`src/rtl/rv_iommu_reg_pkg.sv`:
```
// Shared definitions for the IOMMU register-bus arbiter: FSM state
// encoding, default timeout and default regbus request/response layouts.
package rv_iommu_reg_pkg;

    typedef enum logic {
        ARB_IDLE = 1'b0,
        ARB_BUSY = 1'b1
    } arb_state_e;

    localparam int unsigned DefaultTimeoutCycles = 256;

    typedef struct packed {
        logic [31:0] addr;
        logic        write;
        logic [31:0] wdata;
        logic [3:0]  wstrb;
        logic        valid;
    } regbus_req_t;

    typedef struct packed {
        logic [31:0] rdata;
        logic        error;
        logic        ready;
    } regbus_rsp_t;

endpackage

```
`src/rtl/rv_iommu_rr_arb.sv`:
```
// Combinational round-robin picker: scans the request vector starting at
// rr_ptr_i and returns the first valid index, wrapping modulo NumReq.
module rv_iommu_rr_arb #(
    parameter int NumReq = 2,
    parameter int IdxW   = $clog2(NumReq)
) (
    input  logic [NumReq-1:0] req_i,
    input  logic [IdxW-1:0]   rr_ptr_i,
    output logic [IdxW-1:0]   gnt_o,
    output logic              valid_o
);

    logic [IdxW:0] cand;
    logic          found;

    // First valid requester at or after the pointer, with explicit wrap so
    // non-power-of-two NumReq never selects an out-of-range index.
    always_comb begin
        // NOTE: every variable gets a default before any branch, so no latch is inferred.
        gnt_o = '0;
        found = 1'b0;
        cand  = '0;
        for (int i = 0; i < NumReq; i++) begin
            cand = {1'b0, rr_ptr_i} + (IdxW+1)'(i);
            if (cand >= (IdxW+1)'(NumReq)) begin
                cand = cand - (IdxW+1)'(NumReq);
            end
            if (!found && req_i[cand[IdxW-1:0]]) begin
                found = 1'b1;
                gnt_o = cand[IdxW-1:0];
            end
        end
        valid_o = found;
    end

endmodule

```
`src/rtl/rv_iommu_reg_arb.sv`:
```
// Register-bus arbiter in front of the IOMMU register map. One access is
// in flight at a time (IDLE -> BUSY -> IDLE), masters served round-robin.
// Optional BUSY watchdog: define RV_IOMMU_REG_ARB_TIMEOUT_EN to abort an
// access with an error response after TimeoutCycles BUSY cycles.
module rv_iommu_reg_arb
    import rv_iommu_reg_pkg::*;
#(
    parameter int  NumReq        = 2,
    parameter int  TimeoutCycles = DefaultTimeoutCycles,
    parameter type reg_req_t     = regbus_req_t,
    parameter type reg_rsp_t     = regbus_rsp_t
) (
    input  logic     clk_i,
    input  logic     rst_ni,
    input  reg_req_t req_i [NumReq],
    output reg_rsp_t rsp_o [NumReq],
    output reg_req_t regmap_req_o,
    input  reg_rsp_t regmap_resp_i,
    output logic     busy_o
);

    localparam int IdxW = $clog2(NumReq);

    if (NumReq < 2 || NumReq > 8 || TimeoutCycles < 2 || TimeoutCycles > 65535) begin : g_param_check
        $error("rv_iommu_reg_arb: parameter out of range");
    end

    arb_state_e        state_q, state_d;
    logic [IdxW-1:0]   gnt_q, gnt_d;
    logic [IdxW-1:0]   rr_ptr_q, rr_ptr_d;
    logic [IdxW-1:0]   rr_next;
    logic [IdxW-1:0]   arb_gnt;
    logic              arb_any;
    logic [NumReq-1:0] req_valid;

`ifdef RV_IOMMU_REG_ARB_TIMEOUT_EN
    logic [15:0] cnt_q, cnt_d;
    logic        timeout_hit;
    assign timeout_hit = (cnt_q == 16'(TimeoutCycles - 1));
`endif

    // Collect the valid bits for the round-robin picker.
    always_comb begin
        req_valid = '0;
        for (int k = 0; k < NumReq; k++) begin
            req_valid[k] = req_i[k].valid;
        end
    end

    rv_iommu_rr_arb #(
        .NumReq (NumReq),
        .IdxW   (IdxW)
    ) u_rr_arb (
        .req_i    (req_valid),
        .rr_ptr_i (rr_ptr_q),
        .gnt_o    (arb_gnt),
        .valid_o  (arb_any)
    );

    assign rr_next = (gnt_q == IdxW'(NumReq - 1)) ? '0 : gnt_q + IdxW'(1);
    assign busy_o  = (state_q == ARB_BUSY);

    // Next-state and output decode; outputs stay zero outside a live grant.
    always_comb begin
        state_d      = state_q;
        gnt_d        = gnt_q;
        rr_ptr_d     = rr_ptr_q;
        regmap_req_o = '0;
        for (int k = 0; k < NumReq; k++) begin
            rsp_o[k] = '0;
        end
`ifdef RV_IOMMU_REG_ARB_TIMEOUT_EN
        cnt_d = '0;
`endif
        unique case (state_q)
            ARB_IDLE: begin
                // Register-map response is deliberately not looked at here.
                if (arb_any) begin
                    gnt_d   = arb_gnt;
                    state_d = ARB_BUSY;
                end
            end
            ARB_BUSY: begin
                regmap_req_o = req_i[gnt_q];
`ifdef RV_IOMMU_REG_ARB_TIMEOUT_EN
                cnt_d = cnt_q + 16'd1;
`endif
                if (!req_i[gnt_q].valid) begin
                    // Master withdrew: drop the access silently, keep fairness order.
                    state_d = ARB_IDLE;
                end else if (regmap_resp_i.ready) begin
                    rsp_o[gnt_q] = regmap_resp_i;
                    state_d      = ARB_IDLE;
                    rr_ptr_d     = rr_next;
                end
`ifdef RV_IOMMU_REG_ARB_TIMEOUT_EN
                else if (timeout_hit) begin
                    regmap_req_o.valid  = 1'b0;
                    rsp_o[gnt_q].ready  = 1'b1;
                    rsp_o[gnt_q].error  = 1'b1;
                    state_d             = ARB_IDLE;
                    rr_ptr_d            = rr_next;
                end
`endif
            end
            default: state_d = ARB_IDLE;
        endcase
    end

    // State, grant, pointer and watchdog registers.
    always_ff @(posedge clk_i or negedge rst_ni) begin
        if (!rst_ni) begin
            state_q  <= ARB_IDLE;
            gnt_q    <= '0;
            rr_ptr_q <= '0;
`ifdef RV_IOMMU_REG_ARB_TIMEOUT_EN
            cnt_q    <= '0;
`endif
        end else begin
            // NOTE: non-blocking assignments so every flop samples pre-edge values.
            state_q  <= state_d;
            gnt_q    <= gnt_d;
            rr_ptr_q <= rr_ptr_d;
`ifdef RV_IOMMU_REG_ARB_TIMEOUT_EN
            cnt_q    <= cnt_d;
`endif
        end
    end

endmodule

```
`config.mk`:
```
export PLATFORM = ihp-sg13g2
export DESIGN_NAME = rv_iommu_reg_arb
export DESIGN_NICKNAME = d
export VERILOG_FILES = /design/src/rtl/rv_iommu_reg_pkg.sv /design/src/rtl/rv_iommu_rr_arb.sv /design/src/rtl/rv_iommu_reg_arb.sv
export SDC_FILE = /design/constraint.sdc
export NUM_CORES = 1
export LEC_CHECK = 0
export ABC_AREA = 1
export BUFFER_PORTS_ARGS = -buffer_cell sg13g2_buf_2
export CAP_MARGIN = 20
export CORE_MARGIN = 22
export CORE_UTILIZATION = 33
export DETAILED_ROUTE_END_ITERATION = 6
export PLACE_DENSITY = 0.84
export SYNTH_ARGS = -nofsm -noshare
export SYNTH_HDL_FRONTEND = slang
export SYNTH_SLANG_ARGS = --single-unit
```
`constraint.sdc`:
```
create_clock -name clk_i -period 0.9 [get_ports clk_i]
set_input_delay 0.135 -clock clk_i [delete_from_list [all_inputs] [get_ports clk_i]]
set_output_delay 0.135 -clock clk_i [all_outputs]
set_load 0.01 [all_outputs]
```
* Word-level counts from Yosys, hierarchy flattened
Index checks and enable logic that the tools add are counted.
** Cells by class
- Add/sub/neg operators :: 4
- $lt $le $gt $ge :: 6
- Muxes and demuxes :: 24
- Bitwise logic cells :: 3
- Reductions and logical operators :: 5
** Operator list (count)
- 2-to-1 mux 70 bit :: 4
- 2-to-1 mux 68 bit :: 3
- AND 68 bit :: 1
- demux 34 bit (select 1 bit) :: 1
- 2-to-1 mux 34 bit :: 1
- 2-to-1 mux 1 bit :: 14
- greater-or-equal comparator 2 bit, second input constant :: 2
- < comparator 1 x 2 -> 1 bit, second input constant :: 2
- AND reduction 3 bit :: 1
- adder 1 x 1 -> 2 bit, second input constant :: 1
- greater-or-equal comparator 1 x 2 -> 1 bit, second input constant :: 1
- logical AND 1 bit :: 2
- < comparator 2 x 1 -> 1 bit, second input constant :: 1
- inverter 1 -> 2 bit :: 1
- one-hot mux 1 bit (2 select lines) :: 1
- AND reduction 2 bit :: 1
- subtractor 1 bit, second input constant :: 2
- adder 1 bit, second input constant :: 1
- zero test 1 bit :: 1
- inverter 1 bit :: 1
** Word-level totals
- Flip-flop bits (word level) :: 3
- Input port bits :: 176
- Output and inout port bits :: 139
- Logic and storage cells :: 45

* Longest topological paths before layout
Gate-level depths: netlist of the first run.
- Depth in word-level cells :: 10
- Mapped depth :: 7
- Mapped depth without buffers :: 5

* Cells and area by module
From an unflattened synthesis of the first run, not the netlist that was laid out.
** Second synthesis, totals
- Cells, all modules :: 364
- Area total of the unflattened synthesis :: 3324.0 sq um
** By module, submodules not included
- rv_iommu_reg_arb :: times used 1, cells each 360, area an instance 3282.2 sq um, sequential area each 147.0 sq um
- rv_iommu_rr_arb :: times used 1, cells each 4, area an instance 41.7 sq um, sequential area each 0.0 sq um

* Worst setup path before layout of the first run
Ideal clock, no wire load.
- Kind :: register to output
- Start :: register state_q (netlist: busy_o)
- End :: output port rsp_o[24] (netlist bit)
- Data arrival time :: 705 ps
- Data required time :: 765 ps
- Slack :: 60 ps
- Stages on the path, launching flop included :: 7
- Buffers on the path :: 2
- Cells stage by stage :: dfrbpq_1 buf_8 nand2_2 nor2_2 inv_4 buf_8 nor2_1
** RTL lines
- from (decl) :: RTL line rv_iommu_reg_arb.sv:28 : arb_state_e state_q, state_d;
- from (signal assigned) :: RTL line rv_iommu_reg_arb.sv:121 : state_q <= state_d;
- to (decl) :: RTL line rv_iommu_reg_arb.sv:16 : output reg_rsp_t rsp_o [NumReq],

==> flow_metrics.env, run 1 <==
export IMPL_fp_dieW_um=143
export IMPL_maxCapViolCount=0
export IMPL_core_area_um2=9300
export IMPL_cts_root_buf="buf_4"
export IMPL_drc=0
export IMPL_clock_fmax_mhz=875
export IMPL_syn_num_nets=537
export IMPL_rows=25
export IMPL_crit_path_max_incr_delay_ps=230
export IMPL_port_buffers=314
export IMPL_total_power_mw=5.62
export IMPL_skew_ps=4.49
export IMPL_dp_hpwl_mm=17.3
export IMPL_yosysTopAreaCellShare=0.206
export IMPL_finalNonFillerCells=724
export IMPL_clk_pin_slew_worst_paths_ps=30
export IMPL_postSynthAreaPerCell_um2=8.93
export IMPL_reg2reg_from="gnt_q"
export IMPL_vias_per_cell=4.95
export IMPL_crit_arrival_ps=1010
export IMPL_wl_mm=19.5
export IMPL_final_hold_viol_count=0
export IMPL_detail_route_wl_per_cell_um=27.0
export IMPL_overflow=0
export IMPL_final_common_cell="buf_2"
export IMPL_synth_area_um2=3220
export IMPL_power_leakage_nw=227
export IMPL_cp_start_kind="register"
export IMPL_peakVddDrop_mv=13.4
export IMPL_io_pins=315
export IMPL_dieArea_um2=20400
export IMPL_h_tree_depth=1
export IMPL_worst_pin_slew_ps=148
export IMPL_finalMaxSlewViolations=0
export IMPL_grt_max_degree=9
export IMPL_synth_cell_types=14
export IMPL_drv_fanout=0
export IMPL_worstReg2RegEnd="busy_o"
export IMPL_fin_crit_sh=1.27
export IMPL_rsz0062_at_grt="true"
export IMPL_period_minus_slack_ps=1140
export IMPL_utilization=0.741
export IMPL_status="finished, violations left"
export IMPL_violations="negative setup slack"
export IMPL_clkSinkCount=3
export IMPL_r2r_cells=7
export IMPL_fp_dieH_um=143
export IMPL_fin_nets=901
export IMPL_critPathKind="reg2out"
export IMPL_slowest_stage="dfrbpq_2"
export IMPL_slew_headroom=0.941
export IMPL_path_delay_family="buffers and inverters"
export IMPL_powerDensity_nw_per_um2=816
export IMPL_place_ws_ps=-125
export IMPL_synth_area_top_cells="o21ai_1, a21oi_1, inv_1"
export IMPL_min_path_type="in2async"
export IMPL_worst_path_buf_inv=4
export IMPL_antenna_found_initial=0
export IMPL_grt_pass1_vias=3268
export IMPL_first_pass_iters=4
export IMPL_ys_warnings_count=1
export IMPL_setup_viol=138
export IMPL_synthCells=361
export IMPL_globalplace_congestion=0.646
export IMPL_synth_area_leader_cell="o21ai_1"
export IMPL_grt_pass1_wl_mm=25.5
export IMPL_layout_common_cells="buf_2, inv_1, o21ai_1"
export IMPL_diodes=0
export IMPL_grtUsageTotal=0.118
export IMPL_tritoncts="done"
export IMPL_rrSetupSlack_ps=30
export IMPL_drtAntennaViolNets=0
export IMPL_dp_cells=707
export IMPL_initial_core_util=0.347
export IMPL_vias=3583
export IMPL_worst_slack_ps=-242
export IMPL_crit_path_cell_trace="inv_4, nand2_2, nand2b_2, buf_1, buf_4, nor2_1, buf_2"
export IMPL_ys_ff_latch=3
export IMPL_drive_gt1_frac=0.612
export IMPL_worst_setup_path_end_kind="primary output"
export IMPL_n_tap_cell=0
export IMPL_drt_iter0_markers=185
export IMPL_cts_buffer_depth=2
export IMPL_crit_fanout=7
export IMPL_numCtsBuffers=3
export IMPL_area_delta_synth_final_pct=114
export IMPL_critPathRequiredTime_ps=760
export IMPL_clkLatencyLatePin_ps=160
export IMPL_yosysSeqAreaShare=0.0456
## layer usage
layer / wire length, um / part of all wire / up-vias / track usage
Metal3: 8590 / 0.44 / 130 / 0.181
Metal5: 0 / 0 / - / 0
Metal1: - / - / 1823 / -
Metal4: 724 / 0.037 / 0 / 0.00281
Metal2: 10200 / 0.52 / 1630 / 0.302
## cells in the mapped netlist
master	number
dfrbpq_1	3
buf_1	13
o21ai_1	73
buf_16	3
nand2_2	3
inv_1	108
a21oi_1	70
buf_8	7
nand2_1	3
nand2b_2	1
buf_2	8
inv_4	2
nor2_1	27
nor2_2	40
## power breakdown
part	internal [mW]	switching (mW)	total, mW
Combinational	2.43	2.68	5.11
Clock	0.124	0.0541	0.179
Sequential	0.278	0.0597	0.338
## flip-flops by register name, indices dropped and copies added, names as in the netlist
| signal | cells |
|---|---|
| busy_o | 1 |
| gnt_q | 1 |
| rr_ptr_q | 1 |
## per-stage QoR
step / area [um2] / setup TNS [ps] / hold WS (ps)
2_1_floorplan: 3220 / 0 / 232
3_3_place_gp: 6290 / -4120 / 291
3_5_place_dp: 6290 / -7990 / 295
4_1_cts: 6630 / -21270 / 159
5_1_grt: 6890 / -29860 / 155
6_report: 6890 / -22460 / 164
## area by class of cell
type                            count  area [um2]
Fill cell                         447        2410
Clock buffer                        3        43.5
Sequential cell                     3         151
Clock inverter                      1        5.44
Inverter                          110         617
Multi-Input combinational cell    217        2080
Timing Repair Buffer              390        3990
## repair_timing
| item | CTS | global route |
|---|---|---|
| hold buffers | 0 | 0 |
| endpoints found under the setup margin | 139 | 139 |
| gates resized for setup | 47 | 26 |
| pin swaps | 1 | 4 |
| setup buffers | 13 | 10 |
## cell families (layout without fill, tap and decap cells)
family	count (synthesis)	in the layout	synth area share
flip-flops	3	3	0.0456
buffers and inverters	141	504	0.334
AO/OA/AOI/OAI	143	143	0.403
AND/OR/NAND/NOR	74	74	0.217
## how the worst max path moves through the flow
stage            from          endpoint  slack [ps]  depth (start not counted)
6_report        gnt_q         rsp_o[37]        -240                          7
5_1_grt         gnt_q         rsp_o[37]        -300                          7
4_1_cts         gnt_q  regmap_req_o[67]        -200                          5
3_5_place_dp    gnt_q         rsp_o[15]        -120                          6
3_3_place_gp    gnt_q  regmap_req_o[65]         -70                          5
2_1_floorplan  busy_o         rsp_o[24]          60                          6
Note: power is estimated with default switching activity, not from simulation.
==> run 2: changes to the inputs <==
--- a/config.mk
+++ b/config.mk
@@ -12,6 +12,7 @@
 export CORE_UTILIZATION = 33
 export DETAILED_ROUTE_END_ITERATION = 6
 export PLACE_DENSITY = 0.84
+export SETUP_SLACK_MARGIN = 0.02
 export SYNTH_ARGS = -nofsm -noshare
 export SYNTH_HDL_FRONTEND = slang
 export SYNTH_SLANG_ARGS = --single-unit
==> run 2 against run 1 <==
The flow still finishes with violations (negative setup slack). Critical path depth stayed put. Sequential power is essentially flat. Cell count unchanged. Critical path type unchanged. Largest cell class unchanged.
==> flow_metrics.env, run 2 (synthesis results as in run 1) <==
export IMPL_drc=0
export IMPL_grt_pass1_wl_mm=25.5
export IMPL_core_area_um2=9300
export IMPL_hold_buffers=0
export IMPL_powerDensity_nw_per_um2=816
export IMPL_globalplace_congestion=0.646
export IMPL_status="finished, violations left"
export IMPL_io_pins=315
export IMPL_crit_arrival_ps=1010
export IMPL_tritoncts="done"
export IMPL_grtUsageTotal=0.118
export IMPL_final_common_cell="buf_2"
export IMPL_worst_setup_path_end_kind="primary output"
export IMPL_metal2_usage=0.302
export IMPL_critPathKind="reg2out"
export IMPL_power_leakage_nw=227
export IMPL_fin_nets=901
export IMPL_finalMaxSlewViolations=0
export IMPL_cts_buffer_depth=2
export IMPL_clkSinkCount=3
export IMPL_crit_fanout=7
export IMPL_diodes=0
export IMPL_worst_pin_slew_ps=148
export IMPL_wl_metal2_mm=10.2
export IMPL_setup_tns_ps=-22360
export IMPL_clk_pin_slew_worst_paths_ps=30
export IMPL_clock_fmax_mhz=875
export IMPL_metal4_length_um=727
export IMPL_n_tap_cell=0
export IMPL_vias=3573
export IMPL_postLayoutCellArea_um2=6890
export IMPL_peakVddDrop_mv=13.4
export IMPL_drive_gt1_frac=0.613
export IMPL_dieArea_um2=20400
export IMPL_grt_max_degree=9
export IMPL_dp_hpwl_mm=17.3
export IMPL_grt_pass1_vias=3268
export IMPL_drv_fanout=0
export IMPL_vias_per_cell=4.94
export IMPL_total_power_mw=5.63
export IMPL_r2r_cells=7
export IMPL_clkLatencyLatePin_ps=160
export IMPL_violations="negative setup slack"
export IMPL_min_path_type="in2async"
export IMPL_overflow=0
export IMPL_area_delta_synth_final_pct=114
export IMPL_final_hold_viol_count=0
export IMPL_dr_wl_metal3_mm=8.58
export IMPL_detail_route_wl_per_cell_um=27.0
export IMPL_hold_ws_ps=163
export IMPL_wl_mm=19.5
export IMPL_first_pass_iters=4
export IMPL_layout_common_cells="buf_2, inv_1, o21ai_1"
export IMPL_initial_core_util=0.347
export IMPL_gr_usage_metal4=0.00281
export IMPL_fp_dieH_um=143
export IMPL_antenna_found_initial=0
export IMPL_maxCapViolCount=0
export IMPL_nFillCells=446
export IMPL_rows=25
export IMPL_skew_ps=4.08
export IMPL_setup_viol=138
export IMPL_port_buffers=314
export IMPL_worst_slack_ps=-242
export IMPL_fp_dieW_um=143
export IMPL_placed_cell_area_um2=6290
export IMPL_drt_iter0_markers=183
export IMPL_cts_root_buf="buf_4"
export IMPL_cp_start_kind="register"
export IMPL_h_tree_depth=1
export IMPL_critPathRequiredTime_ps=760
export IMPL_drtAntennaViolNets=0
export IMPL_fin_crit_sh=1.27
export IMPL_rsz0062_at_grt="true"
export IMPL_numCtsBuffers=3
export IMPL_busiest_layer="Metal2"
export IMPL_period_minus_slack_ps=1140
export IMPL_slew_headroom=0.941
export IMPL_grt_metal3_usage=0.181
[run 2: changes by cell type in the layout (fill, tap and decap cells not counted)]
cell   previous run  this run
buf_1            23        22
buf_2           335       336
[run 2: critical path, stage by stage (launching register included)]
cell and delay, ps:
dfrbpq_2 230, inv_4 40, nand2_2 50, nand2b_2 170, buf_1 100, buf_4 100
nor2_1 70, buf_2 100
[run 2: routing by layer]
layer / vias up / part of all wire
Metal4: 0 / 0.037
Metal1: 1820 / -
Metal2: 1623 / 0.52
Metal3: 130 / 0.44
Metal5: - / 0
[run 2: timing repair]
action,CTS,global route
endpoints found under the setup margin,139,140
hold endpoints to repair,0,0
resized for setup,47,27
setup buffers,13,10
pin swaps,1,4
[run 2: worst paths after layout]
path                           from   endpoint  slack [ps]
hold reg to reg            rr_ptr_q   rr_ptr_q         310
max in group asynchronous    rst_ni     busy_o         710
setup / recovery              gnt_q  rsp_o[37]        -240
min in group clk_i         req_i[0]      gnt_q         190
hold / removal               rst_ni      gnt_q         160
setup reg to reg              gnt_q     busy_o          30
[run 2: through the flow]
step	std cells	setup WS, ps	util
after floorplan	361	59.6	-
after global placement	707	-65.8	0.677
after detailed placement	707	-125	0.677
after CTS	722	-199	0.713
after global routing	724	-299	0.741
final	724	-242	0.741
[run 2: cell type report]
| class | count | area [um2] | share of cell area |
|---|---|---|---|
| timing repair buffer | 390 | 4000 | 0.579 |
| multi-input combinational | 217 | 2080 | 0.302 |
| clock inverter | 1 | 5.44 | 0.000789 |
| inverter | 110 | 617 | 0.0895 |
| sequential | 3 | 151 | 0.0218 |
| clock buffer | 3 | 43.5 | 0.00632 |
[run 2: power by group]
part / switching, mW / internal, mW / total (mW)
clock network: 0.0538 / 0.124 / 0.178
logic: 2.68 / 2.43 / 5.11
registers: 0.0599 / 0.278 / 0.338
